### config.mk
export PLATFORM = asap7
export DESIGN_NAME = store_buffer_flat
export DESIGN_NICKNAME = d
export VERILOG_FILES = /design/src/rtl/store_buffer_if.sv /design/src/rtl/store_buffer.sv /design/src/flat_wrapper.sv
export SDC_FILE = /design/constraint.sdc
export NUM_CORES = 1
export LEC_CHECK = 0
export ABC_CLOCK_PERIOD_IN_PS = 580
export BUFFER_PORTS_ARGS = -buffer_cell BUFx4_ASAP7_75t_R
export CAP_MARGIN = 20
export CORE_MARGIN = 1
export CORE_UTILIZATION = 40
export CORNER = WC
export CTS_BUF_LIST = BUFx2_ASAP7_75t_R
export DETAILED_ROUTE_END_ITERATION = 10
export GPL_ROUTABILITY_DRIVEN = 0
export PLACE_DENSITY = 0.62
export SETUP_SLACK_MARGIN = 2.0
export SLEW_MARGIN = 40
export SYNTH_ARGS = -nofsm -noshare
export SYNTH_HDL_FRONTEND = slang
export SYNTH_SLANG_ARGS = --single-unit
export TNS_END_PERCENT = 1
### constraint.sdc
# times in ps, capacitances in fF
create_clock -name clk_i -period 580 [get_ports clk_i]
set_input_delay 29 -clock clk_i [delete_from_list [all_inputs] [get_ports clk_i]]
set_output_delay 29 -clock clk_i [all_outputs]
set_load 2 [all_outputs]
### src/rtl/store_buffer_if.sv
// Store buffer port bundle: dispatch, LSU fill, load bypass, ROB commit, memory drain.
// mem_wr handshake: request is held stable while mem_wr_v_o is high; a write transfers on mem_wr_v_o & mem_wr_ready_i.
interface store_buffer_if #(
    parameter int WORD_SIZE_P = 16,
    parameter int SB_ENTRY    = 8
);
    localparam int IDX_W        = $clog2(SB_ENTRY);
    localparam int CDB_SB_WIDTH = IDX_W + 2 * WORD_SIZE_P;

    logic                    alloc_v_i;
    logic [IDX_W-1:0]        sb_tail_o;
    logic                    sb_full_o;
    logic                    sb_empty_o;
    logic                    lsu_sb_v_i;
    logic [CDB_SB_WIDTH-1:0] lsu_sb_i;
    logic [WORD_SIZE_P-1:0]  exe_ld_bypass_addr_i;
    logic [IDX_W-1:0]        exe_ld_bypass_sb_num_i;
    logic                    sb_ld_bypass_valid_o;
    logic [WORD_SIZE_P-1:0]  sb_ld_bypass_value_o;
    logic                    commit_st_v_i;
    logic                    mem_wr_v_o;
    logic [WORD_SIZE_P-1:0]  mem_wr_addr_o;
    logic [WORD_SIZE_P-1:0]  mem_wr_data_o;
    logic                    mem_wr_ready_i;
    logic                    mispredict_i;

    modport slave (
        input  alloc_v_i, lsu_sb_v_i, lsu_sb_i, exe_ld_bypass_addr_i,
               exe_ld_bypass_sb_num_i, commit_st_v_i, mem_wr_ready_i, mispredict_i,
        output sb_tail_o, sb_full_o, sb_empty_o, sb_ld_bypass_valid_o,
               sb_ld_bypass_value_o, mem_wr_v_o, mem_wr_addr_o, mem_wr_data_o
    );

    modport master (
        output alloc_v_i, lsu_sb_v_i, lsu_sb_i, exe_ld_bypass_addr_i,
               exe_ld_bypass_sb_num_i, commit_st_v_i, mem_wr_ready_i, mispredict_i,
        input  sb_tail_o, sb_full_o, sb_empty_o, sb_ld_bypass_valid_o,
               sb_ld_bypass_value_o, mem_wr_v_o, mem_wr_addr_o, mem_wr_data_o
    );
endinterface

### src/rtl/store_buffer.sv
// Circular store buffer with in-order commit/drain and mispredict flush.
// Define PJ_SB_BYPASS_EN to build the store-to-load bypass search; otherwise bypass outputs are tied to 0.
module store_buffer #(
    parameter int WORD_SIZE_P = 16,
    parameter int SB_ENTRY    = 8
) (
    input logic           clk_i,
    input logic           reset_n_i,
    store_buffer_if.slave sb
);
    localparam int IDX_W = $clog2(SB_ENTRY);
    localparam int W     = WORD_SIZE_P;

    typedef logic [IDX_W:0]   ptr_t;
    typedef logic [IDX_W-1:0] idx_t;

    logic [SB_ENTRY-1:0] occ_q, occ_d, fil_q, fil_d, com_q, com_d;
    logic [W-1:0]        addr_q [SB_ENTRY];
    logic [W-1:0]        addr_d [SB_ENTRY];
    logic [W-1:0]        data_q [SB_ENTRY];
    logic [W-1:0]        data_d [SB_ENTRY];
    ptr_t                head_q, head_d, cmt_q, cmt_d, tail_q, tail_d;

    idx_t         head_idx, cmt_idx, tail_idx, fill_idx;
    logic [W-1:0] fill_addr, fill_data;
    logic         full, empty;
    logic         alloc_fire, fill_fire, commit_fire, drain_v, drain_fire;

    assign head_idx = head_q[IDX_W-1:0];
    assign cmt_idx  = cmt_q[IDX_W-1:0];
    assign tail_idx = tail_q[IDX_W-1:0];
    assign {fill_idx, fill_addr, fill_data} = sb.lsu_sb_i;

    assign full  = (head_idx == tail_idx) && (head_q[IDX_W] != tail_q[IDX_W]);
    assign empty = (head_q == tail_q);

    // Fills to entries that were flushed (or already committed) are dropped.
    assign alloc_fire  = sb.alloc_v_i & ~full & ~sb.mispredict_i;
    assign fill_fire   = sb.lsu_sb_v_i & occ_q[fill_idx] & ~com_q[fill_idx];
    assign commit_fire = sb.commit_st_v_i & occ_q[cmt_idx];
    assign drain_v     = occ_q[head_idx] & com_q[head_idx];
    assign drain_fire  = drain_v & sb.mem_wr_ready_i;

    always_comb begin
        occ_d  = occ_q;
        fil_d  = fil_q;
        com_d  = com_q;
        addr_d = addr_q;
        data_d = data_q;
        head_d = head_q;
        cmt_d  = cmt_q;
        tail_d = tail_q;

        if (fill_fire) begin
            addr_d[fill_idx] = fill_addr;
            data_d[fill_idx] = fill_data;
            fil_d[fill_idx]  = 1'b1;
        end
        if (commit_fire) begin
            com_d[cmt_idx] = 1'b1;
            cmt_d          = cmt_q + ptr_t'(1);
        end
        if (drain_fire) begin
            occ_d[head_idx] = 1'b0;
            fil_d[head_idx] = 1'b0;
            com_d[head_idx] = 1'b0;
            head_d          = head_q + ptr_t'(1);
        end
        if (alloc_fire) begin
            occ_d[tail_idx] = 1'b1;
            fil_d[tail_idx] = 1'b0;
            com_d[tail_idx] = 1'b0;
            tail_d          = tail_q + ptr_t'(1);
        end
        // Flush sees this cycle's commit, so the retiring store survives.
        if (sb.mispredict_i) begin
            tail_d = cmt_d;
            for (int i = 0; i < SB_ENTRY; i++) begin
                if (!com_d[i]) begin
                    occ_d[i] = 1'b0;
                    fil_d[i] = 1'b0;
                end
            end
        end
    end

    always_ff @(posedge clk_i or negedge reset_n_i) begin
        if (!reset_n_i) begin
            occ_q  <= '0;
            fil_q  <= '0;
            com_q  <= '0;
            head_q <= '0;
            cmt_q  <= '0;
            tail_q <= '0;
            for (int i = 0; i < SB_ENTRY; i++) begin
                addr_q[i] <= '0;
                data_q[i] <= '0;
            end
        end else begin
            occ_q  <= occ_d;
            fil_q  <= fil_d;
            com_q  <= com_d;
            head_q <= head_d;
            cmt_q  <= cmt_d;
            tail_q <= tail_d;
            for (int i = 0; i < SB_ENTRY; i++) begin
                addr_q[i] <= addr_d[i];
                data_q[i] <= data_d[i];
            end
        end
    end

    assign sb.sb_tail_o     = tail_idx;
    assign sb.sb_full_o     = full;
    assign sb.sb_empty_o    = empty;
    assign sb.mem_wr_v_o    = drain_v;
    assign sb.mem_wr_addr_o = addr_q[head_idx];
    assign sb.mem_wr_data_o = data_q[head_idx];

`ifdef PJ_SB_BYPASS_EN
    logic         byp_v;
    logic [W-1:0] byp_val;
    idx_t         n_older, scan_idx;

    // Scan oldest to youngest so the last hit is the youngest older store.
    always_comb begin
        byp_v    = 1'b0;
        byp_val  = '0;
        n_older  = sb.exe_ld_bypass_sb_num_i - head_idx;
        scan_idx = '0;
        for (int k = 0; k < SB_ENTRY; k++) begin
            scan_idx = head_idx + idx_t'(k);
            if ((idx_t'(k) < n_older) && fil_q[scan_idx] &&
                (addr_q[scan_idx] == sb.exe_ld_bypass_addr_i)) begin
                byp_v   = 1'b1;
                byp_val = data_q[scan_idx];
            end
        end
    end

    assign sb.sb_ld_bypass_valid_o = byp_v;
    assign sb.sb_ld_bypass_value_o = byp_val;
`else
    logic unused_bypass;
    assign unused_bypass = ^{sb.exe_ld_bypass_addr_i, sb.exe_ld_bypass_sb_num_i};

    assign sb.sb_ld_bypass_valid_o = 1'b0;
    assign sb.sb_ld_bypass_value_o = '0;
`endif
endmodule

### src/flat_wrapper.sv
// flat-port wrapper written by rule: the top's interface ports become plain ports
module store_buffer_flat 
#(
    parameter int WORD_SIZE_P = 16,
    parameter int SB_ENTRY    = 8
)
  (clk_i, reset_n_i, sb_alloc_v_i, sb_lsu_sb_v_i, sb_lsu_sb_i, sb_exe_ld_bypass_addr_i, sb_exe_ld_bypass_sb_num_i, sb_commit_st_v_i, sb_mem_wr_ready_i, sb_mispredict_i, sb_sb_tail_o, sb_sb_full_o, sb_sb_empty_o, sb_sb_ld_bypass_valid_o, sb_sb_ld_bypass_value_o, sb_mem_wr_v_o, sb_mem_wr_addr_o, sb_mem_wr_data_o);
  store_buffer_if #(.WORD_SIZE_P(WORD_SIZE_P), .SB_ENTRY(SB_ENTRY)) sb_i ();
  input logic clk_i;
  input logic reset_n_i;
  input wire logic [$bits(sb_i.alloc_v_i)-1:0] sb_alloc_v_i;
  input wire logic [$bits(sb_i.lsu_sb_v_i)-1:0] sb_lsu_sb_v_i;
  input wire logic [$bits(sb_i.lsu_sb_i)-1:0] sb_lsu_sb_i;
  input wire logic [$bits(sb_i.exe_ld_bypass_addr_i)-1:0] sb_exe_ld_bypass_addr_i;
  input wire logic [$bits(sb_i.exe_ld_bypass_sb_num_i)-1:0] sb_exe_ld_bypass_sb_num_i;
  input wire logic [$bits(sb_i.commit_st_v_i)-1:0] sb_commit_st_v_i;
  input wire logic [$bits(sb_i.mem_wr_ready_i)-1:0] sb_mem_wr_ready_i;
  input wire logic [$bits(sb_i.mispredict_i)-1:0] sb_mispredict_i;
  output wire logic [$bits(sb_i.sb_tail_o)-1:0] sb_sb_tail_o;
  output wire logic [$bits(sb_i.sb_full_o)-1:0] sb_sb_full_o;
  output wire logic [$bits(sb_i.sb_empty_o)-1:0] sb_sb_empty_o;
  output wire logic [$bits(sb_i.sb_ld_bypass_valid_o)-1:0] sb_sb_ld_bypass_valid_o;
  output wire logic [$bits(sb_i.sb_ld_bypass_value_o)-1:0] sb_sb_ld_bypass_value_o;
  output wire logic [$bits(sb_i.mem_wr_v_o)-1:0] sb_mem_wr_v_o;
  output wire logic [$bits(sb_i.mem_wr_addr_o)-1:0] sb_mem_wr_addr_o;
  output wire logic [$bits(sb_i.mem_wr_data_o)-1:0] sb_mem_wr_data_o;
  assign sb_i.alloc_v_i = sb_alloc_v_i;
  assign sb_i.lsu_sb_v_i = sb_lsu_sb_v_i;
  assign sb_i.lsu_sb_i = sb_lsu_sb_i;
  assign sb_i.exe_ld_bypass_addr_i = sb_exe_ld_bypass_addr_i;
  assign sb_i.exe_ld_bypass_sb_num_i = sb_exe_ld_bypass_sb_num_i;
  assign sb_i.commit_st_v_i = sb_commit_st_v_i;
  assign sb_i.mem_wr_ready_i = sb_mem_wr_ready_i;
  assign sb_i.mispredict_i = sb_mispredict_i;
  assign sb_sb_tail_o = sb_i.sb_tail_o;
  assign sb_sb_full_o = sb_i.sb_full_o;
  assign sb_sb_empty_o = sb_i.sb_empty_o;
  assign sb_sb_ld_bypass_valid_o = sb_i.sb_ld_bypass_valid_o;
  assign sb_sb_ld_bypass_value_o = sb_i.sb_ld_bypass_value_o;
  assign sb_mem_wr_v_o = sb_i.mem_wr_v_o;
  assign sb_mem_wr_addr_o = sb_i.mem_wr_addr_o;
  assign sb_mem_wr_data_o = sb_i.mem_wr_data_o;
  store_buffer #(.WORD_SIZE_P(WORD_SIZE_P), .SB_ENTRY(SB_ENTRY)) u_core (.clk_i(clk_i), .reset_n_i(reset_n_i), .sb(sb_i));
endmodule
* Yosys cells after proc, flatten, opt, wreduce, memory -nomap -nowiden
Index checks and enable logic that the tools add are counted.
** Operators by class
- Add/sub/neg operators :: 3
- $lt $le $gt $ge :: 10
- Equality and inequality tests :: 3
- Mux-type cells :: 43
- Bitwise logic cells :: 19
- Reductions and logical operators :: 6
** Operator list (count)
- 128-bit bitwise mux :: 2
- 16-bit binary-select mux with 3-bit select :: 2
- 16-bit 2-to-1 mux :: 5
- 16-bit demux with 3-bit select :: 1
- 8-bit 2-to-1 mux :: 6
- 8-bit bitwise AND :: 3
- 3-bit by 4-bit less-than comparator with 1-bit output (second input constant) :: 4
- 1-bit 2-to-1 mux :: 16
- 8-bit NOT :: 2
- 8-bit OR :: 2
- 1-bit binary-select mux with 3-bit select :: 5
- 4-bit by 1-bit adder with 4-bit output (second input constant) :: 3
- 4-bit 2-to-1 mux :: 3
- 1-bit demux with 3-bit select :: 3
- 3-bit by 1-bit >= comparator with 1-bit output (second input constant) :: 3
- 4-bit >= comparator (second input constant) :: 2
- 3-bit NOT with 4-bit output :: 2
- 1-bit bitwise AND :: 7
- 1-bit logical AND :: 5
- 4-bit equality test :: 1
- 4-bit by 1-bit less-than comparator with 1-bit output (second input constant) :: 1
- 3-bit equality test :: 1
- 1-bit NOT :: 3
- 2-bit nonzero test :: 1
- 1-bit != test :: 1
** Storage, ports and cells
- Register bits :: 284
- Input port bits :: 61
- Output and inout port bits :: 55

* Logic depth before layout (Yosys ltp)
Gate-level depths: netlist of run 1.
- Depth after elaboration :: 12
- Gate-level depth with buffers :: 9
- Gate-level depth less buffers :: 7

* Worst setup path after synthesis of run 1
No wires, ideal clock.
- Kind :: register to register
- From :: register u_core.head_q[0]
- To :: register u_core.head_q[2]
- Library setup time :: 34.3 ps
- Data arrival time :: 413.6 ps
- Data required time :: 545.7 ps
- Slack :: 132.1 ps
- Cell stages (with the launch flop) :: 7
- Path buffers :: 0
- Path through :: DFFASRHQNx1 INVx1 OA21x2 AOI211x1 OA21x2 AND2x2 XNOR2x2
** Between the ends
- Longest elaborated chain between the ends :: 4
- Elaborated cells between the ends (all ways) :: 7
- Classes of those cells :: add/sub: 1; mux: 4; bitwise: 2
** RTL lines
- start, declared :: line store_buffer.sv:22 : ptr_t head_q, head_d, cmt_q, cmt_d, tail_q, tail_d;
- start signal, assigned :: line store_buffer.sv:92 : head_q <= '0;
- start signal, assigned :: line store_buffer.sv:103 : head_q <= head_d;
- 1-bit binary-select mux with 3-bit select :: line store_buffer.sv:41 : assign drain_v = occ_q[head_idx] & com_q[head_idx];
- 1-bit 2-to-1 mux (not written as such) :: line store_buffer.sv:41
- 1-bit bitwise AND :: line store_buffer.sv:41
- 1-bit bitwise AND :: line store_buffer.sv:42 : assign drain_fire = drain_v & sb.mem_wr_ready_i;
Parallel ways exist; a longest one is shown, timed or not. The select of a mux whose other input is x is not followed.
A chain may end at the register's enable or synchronous reset.

* Worst setup path in the final report of run 1
- From :: register u_core.head_q[0]
- To :: output sb_mem_wr_addr_o[6]
** Between the ends
- Longest elaborated chain between the ends :: 4
** RTL lines
- 3-bit NOT with 4-bit output (not written as such) :: line store_buffer.sv:117 : assign sb.mem_wr_addr_o = addr_q[head_idx];
- 16-bit binary-select mux with 3-bit select :: line store_buffer.sv:117
- 16-bit 2-to-1 mux (not written as such) (2 in a row) :: line store_buffer.sv:117
- end, declared :: line flat_wrapper.sv:25 : output wire logic [$bits(sb_i.mem_wr_addr_o)-1:0] sb_mem_wr_addr_o;
No other way between the ends. The select of a mux whose other input is x is not followed.

==> results of run 1 <==
## kinds of logic (layout without fill, tap and decap cells)
| group | after synthesis | after routing | share of synthesized area |
|---|---|---|---|
| simple gates | 513 | 513 | 0.196 |
| compound gates | 512 | 512 | 0.221 |
| buf+inv | 446 | 737 | 0.109 |
| other cells | 2 | 301 | 0.000376 |
| xor+xnor | 14 | 14 | 0.00966 |
| flops | 284 | 284 | 0.463 |
## per-layer routing
layer / part of all wire / vias to the layer above / track usage
M7: 0 / - / 0
M6: 0 / 0 / 0
M5: 0.021 / 0 / 0.0189
M4: 0.12 / 130 / 0.0254
M3: 0.49 / 1415 / 0.219
M2: 0.37 / 10400 / 0.261
M1: - / 6711 / -
## area by class of cell
| class | instances | area, µm² | area share |
|---|---|---|---|
| flip-flops and latches | 284 | 108 | 0.385 |
| clock inverters | 5 | 0.306 | 0.00109 |
| well taps | 176 | 5.13 | 0.0183 |
| clock buffers | 75 | 5.47 | 0.0195 |
| repair buffers | 367 | 35.9 | 0.128 |
| multi-input cells | 1039 | 99.3 | 0.355 |
| inverters | 290 | 12.8 | 0.0456 |
| tie cells | 301 | 13.2 | 0.0471 |
## worst max-delay path: stages, from the launching register on
cell and delay (ps):
DFFASRHQNx1 114, BUFx6f 45, BUFx10 47, OA211x2 75
OR3x1 48, OA21x2 30, BUFx4 43
## sequential cells by signal (all words and copies together) (netlist names)
register	flops
u_core.head_q	4
u_core.cmt_q	4
u_core.com_q	8
u_core.addr_q	128
u_core.data_q	128
u_core.tail_q	4
u_core.occ_q	8
## power by group through the flow
| stage | logic [mW] | registers, mW | clock network, mW |
|---|---|---|---|
| after detailed placement | 1.08 | 0.798 | 0 |
| after global routing | 1.26 | 0.793 | 0.289 |
| after floorplan | 0.869 | 0.781 | 0 |
| after CTS | 1.19 | 0.782 | 0.269 |
| after global placement | 1.07 | 0.797 | 0 |
| final | 1.20 | 0.782 | 0.268 |
## metrics by stage
| stage | area [µm²] | power [mW] | TNS [ps] | setup WS (ps) |
|---|---|---|---|---|
| 3_5_place_dp | 253 | 1.88 | 0 | 34.4 |
| 6_report | 280 | 2.25 | -664 | -31.6 |
| 3_3_place_gp | 252 | 1.86 | 0 | 49.7 |
| 5_1_grt | 280 | 2.34 | -1753 | -58.9 |
| 4_1_cts | 275 | 2.24 | -848 | -32.6 |
| 2_1_floorplan | 246 | 1.65 | 0 | 132 |
## how the worst max path moves through the flow
stage / startpoint / end / cells after the start
2_1_floorplan: u_core.head_q[0] / u_core.head_q[2] / 6
3_3_place_gp: u_core.com_q[0] / u_core.data_q[62] / 7
3_5_place_dp: u_core.head_q[0] / sb_mem_wr_addr_o[1] / 8
4_1_cts: u_core.head_q[0] / sb_mem_wr_data_o[14] / 8
5_1_grt: u_core.head_q[0] / sb_mem_wr_addr_o[0] / 8
6_report: u_core.head_q[0] / sb_mem_wr_addr_o[6] / 6
## synthesized netlist by cell type (all sizes together), types with 9 or more instances
master / count / area (µm²)
NOR2: 47 / 4.11
INV: 290 / 12.7
XNOR2: 11 / 1.76
BUF: 156 / 12.7
AND4: 9 / 0.933
OA21: 170 / 17.4
OR4: 10 / 1.04
OR3: 166 / 14.5
AOI21: 14 / 1.63
AND2: 17 / 1.49
AO21: 209 / 18.3
OA211: 104 / 12.1
DFFASRHQN: 284 / 108
AND3: 140 / 12.2
NAND2: 114 / 9.97
## what timing repair did
item | in CTS | in global routing
setup buffers | 13 | 0
hold endpoints to repair | 567 | 97
pin swaps | 11 | 9
hold buffers | 164 | 33
setup endpoints to repair | 35 | 34
gates cloned | 6 | 0
==> reports/results.ini, run 1 <==
[outcome]
status = complete, but fails checks
violations = negative setup slack

[power_and_ir_drop]
power_density_nw_per_um2 = 8050
power_leakage_nw = 2790
ir_drop_v = 0.00277
power_frac_clock = 0.119
comb_power_share = 0.534
seqPwrFrac = 0.347
swShare = 0.362
p_int_mw = 1.43
p_sw_uw = 816

[timing]
finClkSkew_ps = 21.6
finalCritPeriodShare = 1.05
worst_slack_ps = -31.6
worst_slew_pin_slew_ps = 189
report.final.slew_viol_count = 0
max_slew_margin = 0.409
min_period_ps = 612
rsz0062_at_grt = true
setup_viol = 33
whs_ps = 21.6
max_freq_ghz = 1.64
hold_viol = 0

[clock_network]
clk_latency_ps = 172
cts_inserted_buffers = 53
cts.clk_slew.worst_paths_ps = 34
cts.sinks = 284
cts_root_buffer = BUFx2
clk_path_buf_depth = 3
tritoncts = built
h-tree-depth = 2

[route]
wire_per_inst_um = 2.43
wl_m2_um = 2270
wl_m3_um = 3030
drt_iter0_markers = 430
viasPerCell = 7.37
drc = 0
ant_nets = 0
drt-total-wl_um = 6170
num_vias = 18700
wl_m4_um = 738
drt_pass1_iterations = 4

[setup_path]
crit_type = reg2out
end_kind = primary output
r2r-end = u_core.data_q[39]
crit_required_ps = 551
reg2reg_depth = 9
start_kind = flop
cp_data_arrival_time_ps = 583
regToRegSetupSlack_ps = 12
r2r-start = u_core.com_q[5]
worstPathMaxFanout = 35

[placement]
detailed_place_hpwl_um = 3510
place_inst = 2235
io_buffers = 79

[final_layout]
nNetsFinal = 2397
diodes = 0
instances_no_fill = 2537
final_util = 0.490
drive_gt1_frac = 0.325
fillers = 3085
area_growth_pct = 20.3
layout_common_cells = BUFx2, INVx1, DFFASRHQNx1, TIEHIx1, AO21x1
mostFrequentLayoutCell = BUFx2

[global_route]
grt_pass1_wl_um = 9200
grt_max_degree = 77
grt_overflow = 0
track_usage = 0.107
grt_pass1_vias = 16600

[logic_synthesis]
synth_cells = 1771
postSynth.asyncResetShare = 1.00
synthesis.area_um2 = 232
avgSynthCellArea_um2 = 0.131
ys.warnings.count = 1
seq_area_frac_synth = 0.463
synthDistinctLibCells = 38
ys_seq_elements = 284
synth-main-ff-cell = DFFASRHQNx1

[hold_path]
hold_depth = 6
whs_endpoint = u_core.occ_q[7]
min_from = sb_mispredict_i
min_path_type = in2reg

[die]
initial_core_util = 0.407
io_pins = 116
die_y_um = 26.1
die_x_um = 26.1
coreArea_um2 = 571
dieArea_um2 = 682
core.rowCount = 88

[flow_run]
max_cap_violations = 0

No activity file was read; power rests on OpenSTA's default activity.
==> run 2, diff against run 1 <==
- ABC_CLOCK_PERIOD_IN_PS: 580 -> 695
- clock period: 580 -> 695 ps (I/O delays scaled with it)
==> run 2 against run 1 <==
The flow now finishes without violations. Sequential power shrank 16%. Global-route usage down 0.15 points. Routed wire length fell by 1.3%. Register-to-register slack improved by 67 ps. Hold slack lost 2.8 ps. Total power down 19%. Clock skew increased by 0.088 ps. Highest routed layer unchanged.
==> reports/results.ini, run 2 (synthesis gave the netlist of run 1 again) <==
[outcome]
status = finished, final reports clean

[timing]
setup_viol = 0  ; -100%
hold_viol = 0  ; unchanged
rsz0062_at_grt = true
finClkSkew_ps = 21.7  ; +0.0876 ps
worst_slew_pin_slew_ps = 186  ; -3.69 ps
report.final.slew_viol_count = 0  ; unchanged
max_freq_ghz = 1.52
max_slew_margin = 0.420  ; +0.0115
min_period_ps = 657
finalCritPeriodShare = 0.946

[power_and_ir_drop]
power_leakage_nw = 2710  ; -2.9%
power_mw = 1.83  ; -19%
power_density_nw_per_um2 = 6640  ; -18%
ir_drop_v = 0.00219  ; -21%

[global_route]
grt_overflow = 0  ; unchanged
grt_max_degree = 89  ; +16%
grt_pass1_wl_um = 9110  ; -0.97%
track_usage = 0.106  ; -0.00147
grt_pass1_vias = 16500  ; -0.92%

[die]
die_x_um = 26.1  ; unchanged
io_pins = 116  ; unchanged
core.rowCount = 88  ; unchanged
dieArea_um2 = 682  ; unchanged
die_y_um = 26.1  ; unchanged
coreArea_um2 = 571  ; unchanged
initial_core_util = 0.407  ; unchanged

[clock_network]
h-tree-depth = 2  ; unchanged
cts.sinks = 284  ; unchanged
clk_latency_ps = 175  ; +3 ps
cts.clk_slew.worst_paths_ps = 39  ; +6 ps
cts_inserted_buffers = 52  ; -1.9%
tritoncts = built
cts_root_buffer = BUFx2
clk_path_buf_depth = 3  ; unchanged

[route]
top_layer = M5
wl_m2_um = 2250  ; -0.93%
drt_iter0_markers = 422  ; -1.9%
drc = 0  ; unchanged
drt_pass1_iterations = 4  ; unchanged
drt-total-wl_um = 6090  ; -1.3%
wl_m4_um = 723  ; -2.0%
wire_per_inst_um = 2.41  ; -0.77%
ant_nets = 0  ; unchanged
wl_m3_um = 2980  ; -1.7%
viasPerCell = 7.43  ; +0.83%
num_vias = 18800  ; +0.28%

[setup_path]
worstPathMaxFanout = 45  ; +29%
crit_type = reg2out
crit_required_ps = 660  ; +109 ps
cp-startpoint = u_core.head_q[0]
r2r-end = u_core.data_q[23]
r2r-start = u_core.com_q[0]
end_kind = primary output
regToRegSetupSlack_ps = 79  ; +67 ps
cp_data_arrival_time_ps = 623  ; +40 ps
reg2reg_depth = 9  ; unchanged
start_kind = flop

[placement]
io_buffers = 79  ; unchanged
detailed_place_hpwl_um = 3560  ; +1.3%

[final_layout]
reg_top3 = u_core.addr_q: 128 flops, u_core.data_q: 128 flops
final_util = 0.483  ; -0.00664
diodes = 0  ; unchanged
nNetsFinal = 2371  ; -1.1%
mostFrequentLayoutCell = BUFx2
area_growth_pct = 18.7
drive_gt1_frac = 0.321  ; -0.00403
layout_common_cells = BUFx2, INVx1, DFFASRHQNx1, TIEHIx1, AO21x1

[hold_path]
min_from = sb_lsu_sb_i[17]
min_path_type = in2reg
whs_endpoint = u_core.addr_q[1]
hold_depth = 6  ; unchanged

[flow_run]
max_cap_violations = 0  ; unchanged

-- run 2: timing repair --
| action | in CTS | in global routing |
|---|---|---|
| hold buffers | 157 | 36 |
| endpoints found under the hold margin | 567 | 87 |
| setup buffers | 5 | 2 |
| endpoints found under the setup margin | 31 | 32 |
| pin swaps | 0 | 0 |
-- run 2: layout make-up --
class                      count  area, µm²
fill                        3046        295
sequential                   284        108
multi-input combinational   1039       99.3
timing repair buffer         342       31.4
tie                          301       13.2
inverter                     290       12.8
clock buffer                  81       5.90
tap                          176       5.13
clock inverter                10      0.642
-- run 2: worst max path at each step --
| stage | to | slack (ps) | depth (start not counted) |
|---|---|---|---|
| final | sb_mem_wr_addr_o[15] | 38 | 7 |
| after detailed placement | u_core.data_q[20] | 97 | 9 |
| after global routing | sb_mem_wr_addr_o[15] | 1 | 7 |
| after global placement | u_core.addr_q[26] | 104 | 9 |
| after floorplan | u_core.head_q[2] | 247 | 6 |
| after CTS | sb_mem_wr_addr_o[15] | -4 | 7 |
-- run 2: per-stage QoR --
step / setup slack (ps) / std cells / hold slack, ps / TNS, ps / area (µm²)
after CTS: -3.88 / 2479 / 0.158 / -11.8 / 271
after detailed placement: 97.2 / 2226 / 55.2 / 0 / 252
after global placement: 104 / 2215 / 56.8 / 0 / 250
after global routing: 1.30 / 2523 / 1.18 / 0 / 276
after floorplan: 247 / 2070 / 6.50 / 0 / 246
final: 37.5 / 2523 / 18.7 / 0 / 276
-- run 2: layer usage --
| metal | vias to the layer above | GRT usage |
|---|---|---|
| M3 | 1374 | 0.217 |
| M7 | - | 0 |
| M1 | 6671 | - |
| M6 | 0 | 0 |
| M2 | 10600 | 0.258 |
| M5 | 0 | 0.0204 |
| M4 | 152 | 0.0226 |
-- run 2: critical path, stage by stage, from the launching register on --
cell,delay (ps)
DFFASRHQNx1,108
BUFx10,64
BUFx10,65
NAND2x1,19
OA211x2,57
OR3x1,45
OA21x2,27
BUFx4,42
-- run 2: report_power, final --
group,switching (mW),internal [mW],total (mW)
Combinational,0.436,0.498,0.936
Sequential,0.0902,0.569,0.659
Clock,0.144,0.0933,0.238
==> run 3, diff against run 2 <==
- ABC_CLOCK_PERIOD_IN_PS: 695 -> 570
- PLACE_DENSITY: 0.62 -> 0.64
- clock period: 695 -> 570 ps (I/O delays scaled with it)
==> run 3 against run 2 <==
The run now ends with negative setup slack unresolved. First-iteration DRC count decreased by 5.0%. Sequential share of layout area fell by 0.81 points. Global-route usage rose by 0.19 points. Critical path depth unchanged. Count of clock-buffer cells in the layout stayed put. Hold slack better by 3.8 ps. Via count grew 0.98%. Clock power grew 23%. Register-to-register slack lost 66 ps. Die area unchanged. Critical endpoint is now sb_mem_wr_data_o[5]. Highest routed layer unchanged.
==> reports/results.ini, run 3 (synthesis gave the netlist of run 1 again) <==
[die]
core.rowCount = 88  ; unchanged
die_y_um = 26.1  ; unchanged
coreArea_um2 = 571  ; unchanged
initial_core_util = 0.407  ; unchanged
io_pins = 116  ; unchanged
dieArea_um2 = 682  ; unchanged
die_x_um = 26.1  ; unchanged

[final_layout]
multiInputGateArea_um2 = 99.5  ; +0.12%
area_growth_pct = 21.2
final_util = 0.494  ; +0.0102
seq_area_um2 = 108  ; unchanged
mostFrequentLayoutCell = BUFx2
diodes = 0  ; unchanged
reg_top3 = u_core.addr_q: 128 flops, u_core.data_q: 128 flops
drive_gt1_frac = 0.336  ; +0.0150
nNetsFinal = 2418  ; +2.0%
layout_common_cells = BUFx2, INVx1, DFFASRHQNx1, TIEHIx1, AO21x1
fillers = 3055  ; +0.30%

[global_route]
grt_pass1_vias = 16800  ; +2.3%
grt_max_degree = 77  ; -13%
track_usage = 0.108  ; +0.00193
grt_overflow = 0  ; unchanged
grt_pass1_wl_um = 9280  ; +1.9%

[setup_path]
crit_type = reg2out
worstPathMaxFanout = 13  ; -71%
cp_top_family = buffers and inverters
cp_data_arrival_time_ps = 585  ; -38 ps
regToRegSetupSlack_ps = 13  ; -66 ps
max_stage_delay_ps = 107  ; -2 ps
worstPathCellList = BUFx6f > INVx6 > BUFx12f > OA211x2 > OR3x1 > OA21x2 > BUFx4
crit_required_ps = 542  ; -119 ps
start_kind = flop
end_kind = primary output
cpMaxStageDelayCell = DFFASRHQNx1
critPathBufInv = 4  ; +1

[clock_network]
cts_inserted_buffers = 53  ; +1.9%
cts.clk_slew.worst_paths_ps = 46  ; +7 ps
tritoncts = built
cts.sinks = 284  ; unchanged
h-tree-depth = 2  ; unchanged
cts_root_buffer = BUFx2
clk_path_buf_depth = 3  ; unchanged
clk_latency_ps = 175  ; about the same

[outcome]
violations = negative setup slack
status = complete, but fails checks

[timing]
max_freq_ghz = 1.63
worst_slew_pin_slew_ps = 185  ; -0.753 ps
max_slew_margin = 0.422  ; +0.00235
rsz0062_at_grt = true
finalCritPeriodShare = 1.08
report.final.slew_viol_count = 0  ; unchanged
setup_viol = 34  ; +34
min_period_ps = 613
hold_viol = 0  ; unchanged
worst_slack_ps = -43.5  ; -81.0 ps
finClkSkew_ps = 19.3  ; -2.33 ps

[route]
drc = 0  ; unchanged
num_vias = 18900  ; +0.98%
drt_iter0_markers = 401  ; -5.0%
drt-total-wl_um = 6250  ; +2.6%
viasPerCell = 7.36  ; -0.98%
drt_pass1_iterations = 4  ; unchanged
ant_nets = 0  ; unchanged
wire_per_inst_um = 2.43  ; +0.62%

[placement]
place_ws_ps = 50.2  ; -47.0 ps
detailed_place_hpwl_um = 3550  ; -0.17%
io_buffers = 79  ; unchanged

[flow_run]
max_cap_violations = 0  ; unchanged

[power_and_ir_drop]
power_leakage_nw = 2820  ; +4.2%
power_density_nw_per_um2 = 8280  ; +25%
ir_drop_v = 0.00345  ; +58%

[hold_path]
min_path_type = in2reg

==> run 3: final timing paths <==
check / start / endpoint / depth (start not counted)
min reg2reg: u_core.addr_q[99] / u_core.addr_q[99] / 2
max reg2reg: u_core.occ_q[3] / u_core.data_q[37] / 9
max in group asynchronous: reset_n_i / u_core.data_q[35] / 11
min: sb_lsu_sb_v_i / u_core.addr_q[60] / 7
max: u_core.head_q[1] / sb_mem_wr_data_o[5] / 7
min in group asynchronous: reset_n_i / u_core.addr_q[6] / 8
==> run 3: metal layers <==
| layer | GRT usage | up-vias | wire, µm |
|---|---|---|---|
| M4 | 0.0220 | 146 | 770 |
| M3 | 0.226 | 1454 | 3120 |
| M2 | 0.257 | 10600 | 2210 |
| M6 | 0 | 0 | 0 |
| M7 | 0 | - | 0 |
| M1 | - | 6768 | - |
| M5 | 0.0206 | 0 | 142 |
==> run 3: timing repair <==
item / CTS / global route
cloned: 5 / 2
hold buffers: 201 / 17
setup buffers: 10 / 2
endpoints found under the setup margin: 35 / 39
pin swaps: 20 / 14
hold endpoints to repair: 567 / 47
==> run 3: stage by stage <==
step                      TNS [ps]  hold slack, ps  std cells  area (µm²)  power [mW]
after detailed placement         0            52.9       2237         253        1.91
final                        -1185            22.5       2573         282        2.33
after floorplan                  0           0.252       2070         246        1.68
after global routing         -2276            4.98       2573         282        2.42
after CTS                    -1368          0.0265       2548         278        2.31
after global placement           0            52.2       2235         252        1.90
==> run 3: final cells by class <==
| class | count | share of cell area |
|---|---|---|
| Tie cell | 301 | 0.0467 |
| Inverter | 290 | 0.0454 |
| Timing Repair Buffer | 388 | 0.131 |
| Clock inverter | 14 | 0.00305 |
| Clock buffer | 81 | 0.0210 |
| Multi-Input combinational cell | 1039 | 0.353 |
| Sequential cell | 284 | 0.382 |
| Tap cell | 176 | 0.0182 |
==> run 3: report_power, final <==
part	internal [mW]	total, mW	leakage, nW	switching (mW)
Sequential	0.693	0.796	618	0.102
Clock	0.115	0.293	87.3	0.178
Combinational	0.671	1.24	2120	0.571
==> run 3: worst reg2reg max path: cells and delay by family (launching register included) <==
| kind | cells | stage delay (ps) |
|---|---|---|
| simple gates | 3 | 159 |
| buf+inv | 3 | 135 |
| flops | 1 | 125 |
| compound gates | 3 | 104 |
